===== src/rtl/divider_sequential.sv =====
// Iterative radix-2 restoring divider for DIV/DIVU: one quotient bit per clock,
// quotient to LO and remainder to HI, with Busy/Done handshake for the ALU stall.
module divider_sequential #(
  parameter int WIDTH = 32
) (
  input  logic             CLK,
  input  logic             Clear,
  input  logic             Start,
  input  logic             Signed,
  input  logic [WIDTH-1:0] A,
  input  logic [WIDTH-1:0] B,
  output logic             Busy,
  output logic             Done,
  output logic [WIDTH-1:0] Quotient,
  output logic [WIDTH-1:0] Remainder,
  output logic             DivZero
);

  typedef enum logic [1:0] {IDLE, PREP, ITER, FIX} state_t;

  localparam int CW = $clog2(WIDTH + 1);
  localparam logic [CW-1:0] CNT_INIT = CW'(WIDTH);
  localparam logic [CW-1:0] CNT_LAST = CW'(1);

  state_t           state_q;
  logic [WIDTH-1:0] a_q, b_q, r_q, q_q;
  logic             signed_q, negq_q, negr_q;
  logic [CW-1:0]    cnt_q;
  logic             busy_q, done_q, divzero_q;
  logic [WIDTH-1:0] quot_q, rem_q;

  logic             a_neg, b_neg, div_zero;
  logic [WIDTH-1:0] a_mag, b_mag, r_d, q_d, quot_fix, rem_fix;
  logic [WIDTH:0]   shifted, trial;

  always_comb begin
    a_neg    = signed_q & a_q[WIDTH-1];
    b_neg    = signed_q & b_q[WIDTH-1];
    a_mag    = a_neg ? -a_q : a_q;
    b_mag    = b_neg ? -b_q : b_q;
    div_zero = (b_q == '0);
    // Partial remainder stays below |B|, so the shifted value never loses its top bit on a failed trial.
    shifted  = {r_q, q_q[WIDTH-1]};
    trial    = shifted - {1'b0, b_mag};
    r_d      = trial[WIDTH] ? shifted[WIDTH-1:0] : trial[WIDTH-1:0];
    q_d      = {q_q[WIDTH-2:0], ~trial[WIDTH]};
    quot_fix = negq_q ? -q_q : q_q;
    rem_fix  = negr_q ? -r_q : r_q;
  end

  always_ff @(posedge CLK or negedge Clear) begin
    if (!Clear) begin
      state_q   <= IDLE;
      a_q       <= '0;
      b_q       <= '0;
      r_q       <= '0;
      q_q       <= '0;
      signed_q  <= 1'b0;
      negq_q    <= 1'b0;
      negr_q    <= 1'b0;
      cnt_q     <= '0;
      busy_q    <= 1'b0;
      done_q    <= 1'b0;
      divzero_q <= 1'b0;
      quot_q    <= '0;
      rem_q     <= '0;
    end else begin
      case (state_q)
        IDLE: begin
          done_q <= 1'b0;
          if (Start) begin
            a_q      <= A;
            b_q      <= B;
            signed_q <= Signed;
            busy_q   <= 1'b1;
            state_q  <= PREP;
          end
        end
        PREP: begin
          q_q     <= a_mag;
          r_q     <= '0;
          negq_q  <= a_neg ^ b_neg;
          negr_q  <= a_neg;
          cnt_q   <= CNT_INIT;
          state_q <= ITER;
        end
        ITER: begin
          r_q   <= r_d;
          q_q   <= q_d;
          cnt_q <= cnt_q - 1'b1;
          if (cnt_q == CNT_LAST) state_q <= FIX;
        end
        FIX: begin
          // Divide-by-zero reports the raw dividend and skips the sign correction.
          if (div_zero) begin
            quot_q    <= '1;
            rem_q     <= a_q;
            divzero_q <= 1'b1;
          end else begin
            quot_q    <= quot_fix;
            rem_q     <= rem_fix;
            divzero_q <= 1'b0;
          end
          done_q  <= 1'b1;
          busy_q  <= 1'b0;
          state_q <= IDLE;
        end
        default: state_q <= IDLE;
      endcase
    end
  end

  assign Busy      = busy_q;
  assign Done      = done_q;
  assign Quotient  = quot_q;
  assign Remainder = rem_q;
  assign DivZero   = divzero_q;

endmodule


===== config.mk =====
export PLATFORM = asap7
export DESIGN_NAME = divider_sequential
export DESIGN_NICKNAME = d
export VERILOG_FILES = /design/src/rtl/divider_sequential.sv
export SDC_FILE = /design/constraint.sdc
export NUM_CORES = 1
export LEC_CHECK = 0
export ABC_AREA = 0
export ABC_CLOCK_PERIOD_IN_PS = 480
export BUFFER_PORTS_ARGS = -buffer_cell BUFx2_ASAP7_75t_R
export CAP_MARGIN = 20
export CORE_ASPECT_RATIO = 0.7
export CORE_UTILIZATION = 40
export CORNER = BC
export CTS_BUF_LIST = BUFx8_ASAP7_75t_R BUFx16f_ASAP7_75t_R
export DETAILED_ROUTE_END_ITERATION = 16
export PLACE_DENSITY = 0.57
export SLEW_MARGIN = 20
export SYNTH_ARGS = -nofsm -noshare
export SYNTH_HDL_FRONTEND = slang
export SYNTH_SLANG_ARGS = --single-unit

===== constraint.sdc =====
# times in ps, capacitances in fF
create_clock -name CLK -period 480 [get_ports CLK]
set_clock_uncertainty 15 [all_clocks]
set_input_delay 72 -clock CLK [delete_from_list [all_inputs] [get_ports CLK]]
set_output_delay 72 -clock CLK [all_outputs]
set_load 0.5 [all_outputs]

==> impl_metrics.env, run 1 <==
export IMPL_ys_async_sr_fraction_pct=100.0
export IMPL_area_growth_pct=10.16
export IMPL_portBuffers=134
export IMPL_hold_viol_final=0
export IMPL_fin_area_um2=259.3
export IMPL_grt_max_degree=81
export IMPL_total_power_mw=6.538
export IMPL_grt_overflow=0
export IMPL_yosys_cell_types_count=48
export IMPL_synth_main_ff_cell="DFFASRHQNx1"
export IMPL_crit_path_end_kind="register"
export IMPL_initial_core_util_pct=40.71
export IMPL_whs_ps=5.451
export IMPL_required_ps=513
export IMPL_path_max_fanout=19
export IMPL_max_slew_worst_pin_slew_ps=202.2
export IMPL_coreArea_um2=578.3
export IMPL_place_hpwl_um=4320
export IMPL_post_route_period_util_pct=97.09
export IMPL_antenna_cells=0
export IMPL_critPathLaunchType="register"
export IMPL_cts_tree="built"
export IMPL_htreeDepth=1
export IMPL_via_per_inst=8.022
export IMPL_grt_pass1_wl_um=8607
export IMPL_insertion_delay_ps=64
export IMPL_routed_wl_um=5718
export IMPL_first_pass_iters=4
export IMPL_fp_dieW_um=31.00
export IMPL_ctsRootBufferMaster="BUFx8"
export IMPL_ys_warnings_count=1
export IMPL_cellLeakagePower_nw=141.1
export IMPL_drive_gt1_share_pct=32.31
export IMPL_vias=17660
export IMPL_crit_type="register to register"
export IMPL_critPathArrivalTime_ps=499
export IMPL_max_slew_margin_pct=36.81
export IMPL_vdd_drop_max_mv=5.988
export IMPL_synth_compound_area_share_pct=25.68
export IMPL_routedWlPerCell_um=2.598
export IMPL_placed_cell_area_um2=253.9
export IMPL_max_cap_violations=0
export IMPL_cts_reportedPaths_clkPinSlew_ps=16
export IMPL_finalSetupViolations=0
export IMPL_finalNetCount=2079
export IMPL_cts_buffer_depth=3
export IMPL_grt_pass1_vias=15260
export IMPL_rsz0062_at_grt="no"
export IMPL_synthSimpleGateAreaFrac_pct=21.32
export IMPL_synth_xor_area_share_pct=11.59
export IMPL_finalSetupTns_ps=0
export IMPL_design_die_area_um2=691.2
export IMPL_synth_area_top_cells="DFFASRHQNx1, XNOR2x2, AO21x1, NOR2x1, BUFx2"
export IMPL_finalCriticalPeriod_ps=466.0
export IMPL_synth_adder_area_share_pct=1.344
export IMPL_drtIter0Drc=434
export IMPL_drcViolationCount=0
export IMPL_power_density_nw_per_um2=25210
export IMPL_ioPinCount=135
export IMPL_ys_seq_area_share_pct=33.17
export IMPL_fp_dieH_um=22.30
export IMPL_gp_congestion=0.5834
export IMPL_status="complete, no violations"
export IMPL_cts_inserted_buffers=13
export IMPL_max_freq_mhz=2146
export IMPL_yosys_register_bits=206
export IMPL_syn_area_per_cell_um2=0.1362
export IMPL_syn_instance_count=1729
export IMPL_synth_comb_area_leader="compound AO/OA/AOI/OAI gates"
export IMPL_yosys_area_top_type="DFFASRHQNx1"
export IMPL_synth_area_um2=235.4
export IMPL_yosysTopAreaCellShare_pct=33.17
export IMPL_maxSlewViolCount=0
export IMPL_final_util_pct=44.85
export IMPL_ant_nets=0
export IMPL_hold_class="primary input to register"
export IMPL_rows=74
export IMPL_grt_total_usage_pct=9.595
export IMPL_post_cts_resized=0
export IMPL_clkSinkCount=206
cell families (layout without fill, tap and decap cells):
logic type / after synthesis / count (layout)
AND/OR/NAND/NOR: 539 / 539
AO/OA/AOI/OAI: 523 / 523
buffers and inverters: 267 / 348
flip-flops: 206 / 206
XOR/XNOR: 170 / 170
adder cells (fa/ha/maj): 23 / 23
other: 1 / 206
per-layer routing:
layer,GRT usage (%),vias up,routed length [um]
M7,0,-,0
M6,0,0,0
M5,1.443,0,127
M4,2.364,118,537
M3,17.55,1009,2569
M2,25.74,10120,2483
M1,-,6406,-
Yosys cell counts (7+ instances only):
cell	count
AND4x1	33
XOR2x2	37
OA211x2	63
AND2x2	55
AO31x2	12
AND5x1	20
OAI22x1	13
AOI21x1	21
OAI21x1	35
OR3x1	68
AO211x2	10
MAJx2	21
BUFx2	111
AO32x1	30
INVx1	137
BUFx6f	7
NAND2x1	73
DFFASRHQNx1	206
OA21x2	46
AOI211x1	9
XNOR2x2	131
AOI22x1	32
NOR2x1	131
OR2x2	45
AND3x1	82
BUFx3	10
NAND3x1	11
AO21x1	212
AO221x1	21
OR4x1	10
worst max-delay path: stages, from the launching register on:
cell and delay (ps):
DFFASRHQNx1 64, AND4x1 36, BUFx3 22, AND2x2 30, AO31x2 23, XOR2x2 29, XNOR2x2 32, OR3x1 29
AOI211x1 18, AOI211x1 15, AO21x1 37, NAND2x2 44, AND4x1 29, OR3x1 12
power breakdown:
part	leakage [nW]	switching, mW	internal (mW)
clock network	4.08	0.244	0.226
registers	23.6	0.473	1.09
logic	113	2.10	2.40
total	141	2.82	3.72
metrics by stage:
stage,std cells,setup slack (ps)
2_1_floorplan,1934,0.02626
3_5_place_dp,2168,20.43
4_1_cts,2189,15.47
3_3_place_gp,2168,26.73
6_report,2201,13.98
5_1_grt,2201,1.891
cells in the final DEF, fill, tap and decap left out, types with 9 or more instances in the layout:
master / netlist / layout
OA21x2: 46 / 46
AO32x1: 30 / 30
AOI22x1: 32 / 32
NOR2x1: 131 / 131
OAI22x1: 13 / 13
BUFx16f: 0 / 11
AOI21x1: 21 / 21
AO211x2: 10 / 10
BUFx3: 10 / 41
OR4x1: 10 / 10
AND4x1: 33 / 33
OR3x1: 68 / 68
AND5x1: 20 / 19
AND3x1: 82 / 81
XOR2x2: 37 / 37
AO21x1: 212 / 212
XNOR2x2: 131 / 131
AO221x1: 21 / 21
AND2x2: 55 / 55
AO31x2: 12 / 12
BUFx2: 111 / 141
NAND3x1: 11 / 11
OA211x2: 63 / 63
TIEHIx1: 1 / 206
DFFASRHQNx1: 206 / 206
INVx1: 137 / 138
OAI21x1: 35 / 35
OR2x2: 45 / 45
AOI211x1: 9 / 9
MAJx2: 21 / 21
NAND2x1: 73 / 73
final timing paths:
check / start / endpoint / slack [ps] / cells past startpoint
max: b_q[1]$_DFFE_PN0P_ / r_q[8]$_DFFE_PN0P_ / 14 / 13
min: B[10] / b_q[10]$_DFFE_PN0P_ / 5 / 2
max reg2reg: b_q[1]$_DFFE_PN0P_ / r_q[8]$_DFFE_PN0P_ / 14 / 13
min reg2reg: Quotient[31]$_DFFE_PN0P_ / Quotient[31]$_DFFE_PN0P_ / 24 / 1
max in group asynchronous: Clear / Remainder[24]$_DFFE_PN0P_ / 340 / 2
min in group asynchronous: Clear / Remainder[0]$_DFFE_PN0P_ / 7 / 1
sequential cells by signal, summed over array words and instances (netlist names):
register   count
cnt_q          6
Remainder     32
r_q           32
b_q           32
DivZero        1
negr_q         1
negq_q         1
Done           1
Busy           1
a_q           32
q_q           32
state_q        2
Quotient      32
signed_q       1
layout make-up:
class	count	area, um2
fillers	3015	319.0
multi-input cells	1255	141.4
flip-flops and latches	206	78.09
repair buffers	190	15.16
tie cells	206	9.010
inverters	137	5.992
well taps	186	5.424
clock buffers	13	3.732
clock inverters	8	0.5540
repair_timing:
item,4_1_cts,5_1_grt
setup endpoints to repair,0,1
hold buffers,0,8
endpoints found under the hold margin,0,8
setup buffers,0,3
Power figures use the tool's default switching activity.
==> inputs of run 2 (changes only) <==
- MAX_ROUTING_LAYER: not set -> M5
==> impl_metrics.env, run 2 (same netlist as run 1, synthesis figures left out) <==
export IMPL_register_area_um2=78.09
export IMPL_routedWlPerCell_um=2.598
export IMPL_place_hpwl_um=4322
export IMPL_vias=17530
export IMPL_max_slew_margin_pct=34.14
export IMPL_ant_nets=0
export IMPL_crit_path_end_kind="register"
export IMPL_path_cells="OR3x1, XNOR2x2, FAx1, FAx1, OR2x2, OA21x2, AO32x1, AOI211x1, AOI221x1, AOI22x1, OR4x1, AND4x1, OA21x2, OA211x2, XNOR2x2, AO31x2"
export IMPL_cp_slowest_stage_delay_ps=59
export IMPL_dp_cells=2170
export IMPL_finalSetupTns_ps=0
export IMPL_finalCriticalPeriod_ps=467.9
export IMPL_portBuffers=134
export IMPL_nFillCells=3083
export IMPL_critPathArrivalTime_ps=501
export IMPL_maxSlewViolCount=0
export IMPL_design_die_area_um2=691.2
export IMPL_grt_pass1_vias=15420
export IMPL_post_route_period_util_pct=97.47
export IMPL_crit_slowest_cell="DFFASRHQNx1"
export IMPL_drcViolationCount=0
export IMPL_cts_inserted_buffers=14
export IMPL_whs_ps=3.114
export IMPL_insertion_delay_ps=66
export IMPL_max_slew_worst_pin_slew_ps=210.7
export IMPL_grt_overflow=0
export IMPL_via_per_inst=7.925
export IMPL_multi_input_area_um2=141.4
export IMPL_htreeDepth=1
export IMPL_ctsRootBufferMaster="BUFx8"
export IMPL_coreArea_um2=578.3
export IMPL_power_internal_mw=3.772
export IMPL_grt_pass1_wl_um=8614
export IMPL_fp_dieW_um=31.00
export IMPL_crit_type="register to register"
export IMPL_antenna_cells=0
export IMPL_final_cell_count_no_fill=2212
export IMPL_grt_max_degree=88
export IMPL_gp_congestion=0.6282
export IMPL_ioPinCount=135
export IMPL_status="complete, no violations"
export IMPL_cellLeakagePower_nw=142.0
export IMPL_combPwrFrac_pct=68.4
export IMPL_hold_viol_final=0
export IMPL_required_ps=513
export IMPL_finalNetCount=2088
export IMPL_p_sw_share_pct=42.99
export IMPL_fp_dieH_um=22.30
export IMPL_vdd_drop_max_mv=7.765
export IMPL_finalSetupViolations=0
export IMPL_max_freq_mhz=2137
export IMPL_routed_wl_um=5747
export IMPL_rsz0062_at_grt="yes"
export IMPL_initial_core_util_pct=40.71
export IMPL_final_common_cell="AO21x1"
export IMPL_grt_total_usage_pct=12.52
export IMPL_cts_tree="built"
export IMPL_power_frac_clock_pct=8.1
export IMPL_clkSinkCount=206
export IMPL_power_density_nw_per_um2=25390
export IMPL_drtIter0Drc=481
export IMPL_hold_class="primary input to register"
export IMPL_layout_common_cells="AO21x1, DFFASRHQNx1, TIEHIx1"
export IMPL_p_sw_mw=2.845
export IMPL_cts_reportedPaths_clkPinSlew_ps=16
export IMPL_critPathLaunchType="register"
export IMPL_rows=74
export IMPL_path_max_fanout=7
export IMPL_area_growth_pct=10.69
export IMPL_total_power_mw=6.617
export IMPL_drive_gt1_share_pct=32.77
export IMPL_cts_buffer_depth=3
export IMPL_first_pass_iters=4
export IMPL_p_seq_share_pct=23.5
export IMPL_max_cap_violations=0
run 2: path summary, 6_finish.rpt:
| kind | slack (ps) | from | depth (start not counted) | to |
|---|---|---|---|---|
| setup / recovery | 12 | b_q[0]$_DFFE_PN0P_ | 16 | r_q[29]$_DFFE_PN0P_ |
| hold / removal | 3 | B[0] | 2 | b_q[0]$_DFFE_PN0P_ |
| setup reg to reg | 12 | b_q[0]$_DFFE_PN0P_ | 16 | r_q[29]$_DFFE_PN0P_ |
| hold reg to reg | 24 | Quotient[23]$_DFFE_PN0P_ | 1 | Quotient[23]$_DFFE_PN0P_ |
| max in group asynchronous | 316 | Clear | 2 | b_q[11]$_DFFE_PN0P_ |
| min in group asynchronous | 25 | Clear | 1 | a_q[8]$_DFFE_PN0P_ |
run 2: critical path, delay by kind of cell, from the launching register on:
kind	cells	cell delay (ps)
compound gates	8	168
simple gates	4	99
fa+ha+maj	2	63
flops	1	59
xor+xnor	2	42
run 2: cell type report:
cell class                      count  area share, %
Clock buffer                       15          1.678
Tie cell                          206          3.458
Multi-Input combinational cell   1255          54.26
Tap cell                          186          2.081
Sequential cell                   206          29.97
Timing Repair Buffer              198          5.919
Inverter                          137          2.299
Clock inverter                      9         0.3413
run 2: repair_timing:
item,CTS,global route
setup endpoints to repair,0,6
endpoints found under the hold margin,14,0
hold buffers,14,0
gates resized for setup,0,1
setup buffers,0,4
run 2: through the flow:
stage	cell area [um2]	setup slack, ps	utilization (%)
final	260.6	12.13	45.06
after global routing	260.6	-1.409	45.06
after CTS	260.2	10.98	44.99
after detailed placement	253.9	18.10	43.90
after global placement	253.9	21.48	43.90
after floorplan	244.4	0.02626	-
run 2: power by group through the flow:
stage	registers, mW	clock network [mW]	logic (mW)
floorplan	1.39	0	4.13
detailed placement	1.57	0	4.48
finish	1.55	0.539	4.52
CTS	1.55	0.546	4.49
global placement	1.56	0	4.46
global route	1.58	0.566	4.69
run 2: per-layer routing:
layer / track usage, % / wire length [um] / vias up
M1: - / - / 6425
M2: 26.55 / 2595 / 10070
M3: 17.80 / 2590 / 926
M4: 1.362 / 438 / 112
M5: 1.380 / 123 / 0
M6: - / 0 / 0
M7: - / 0 / -
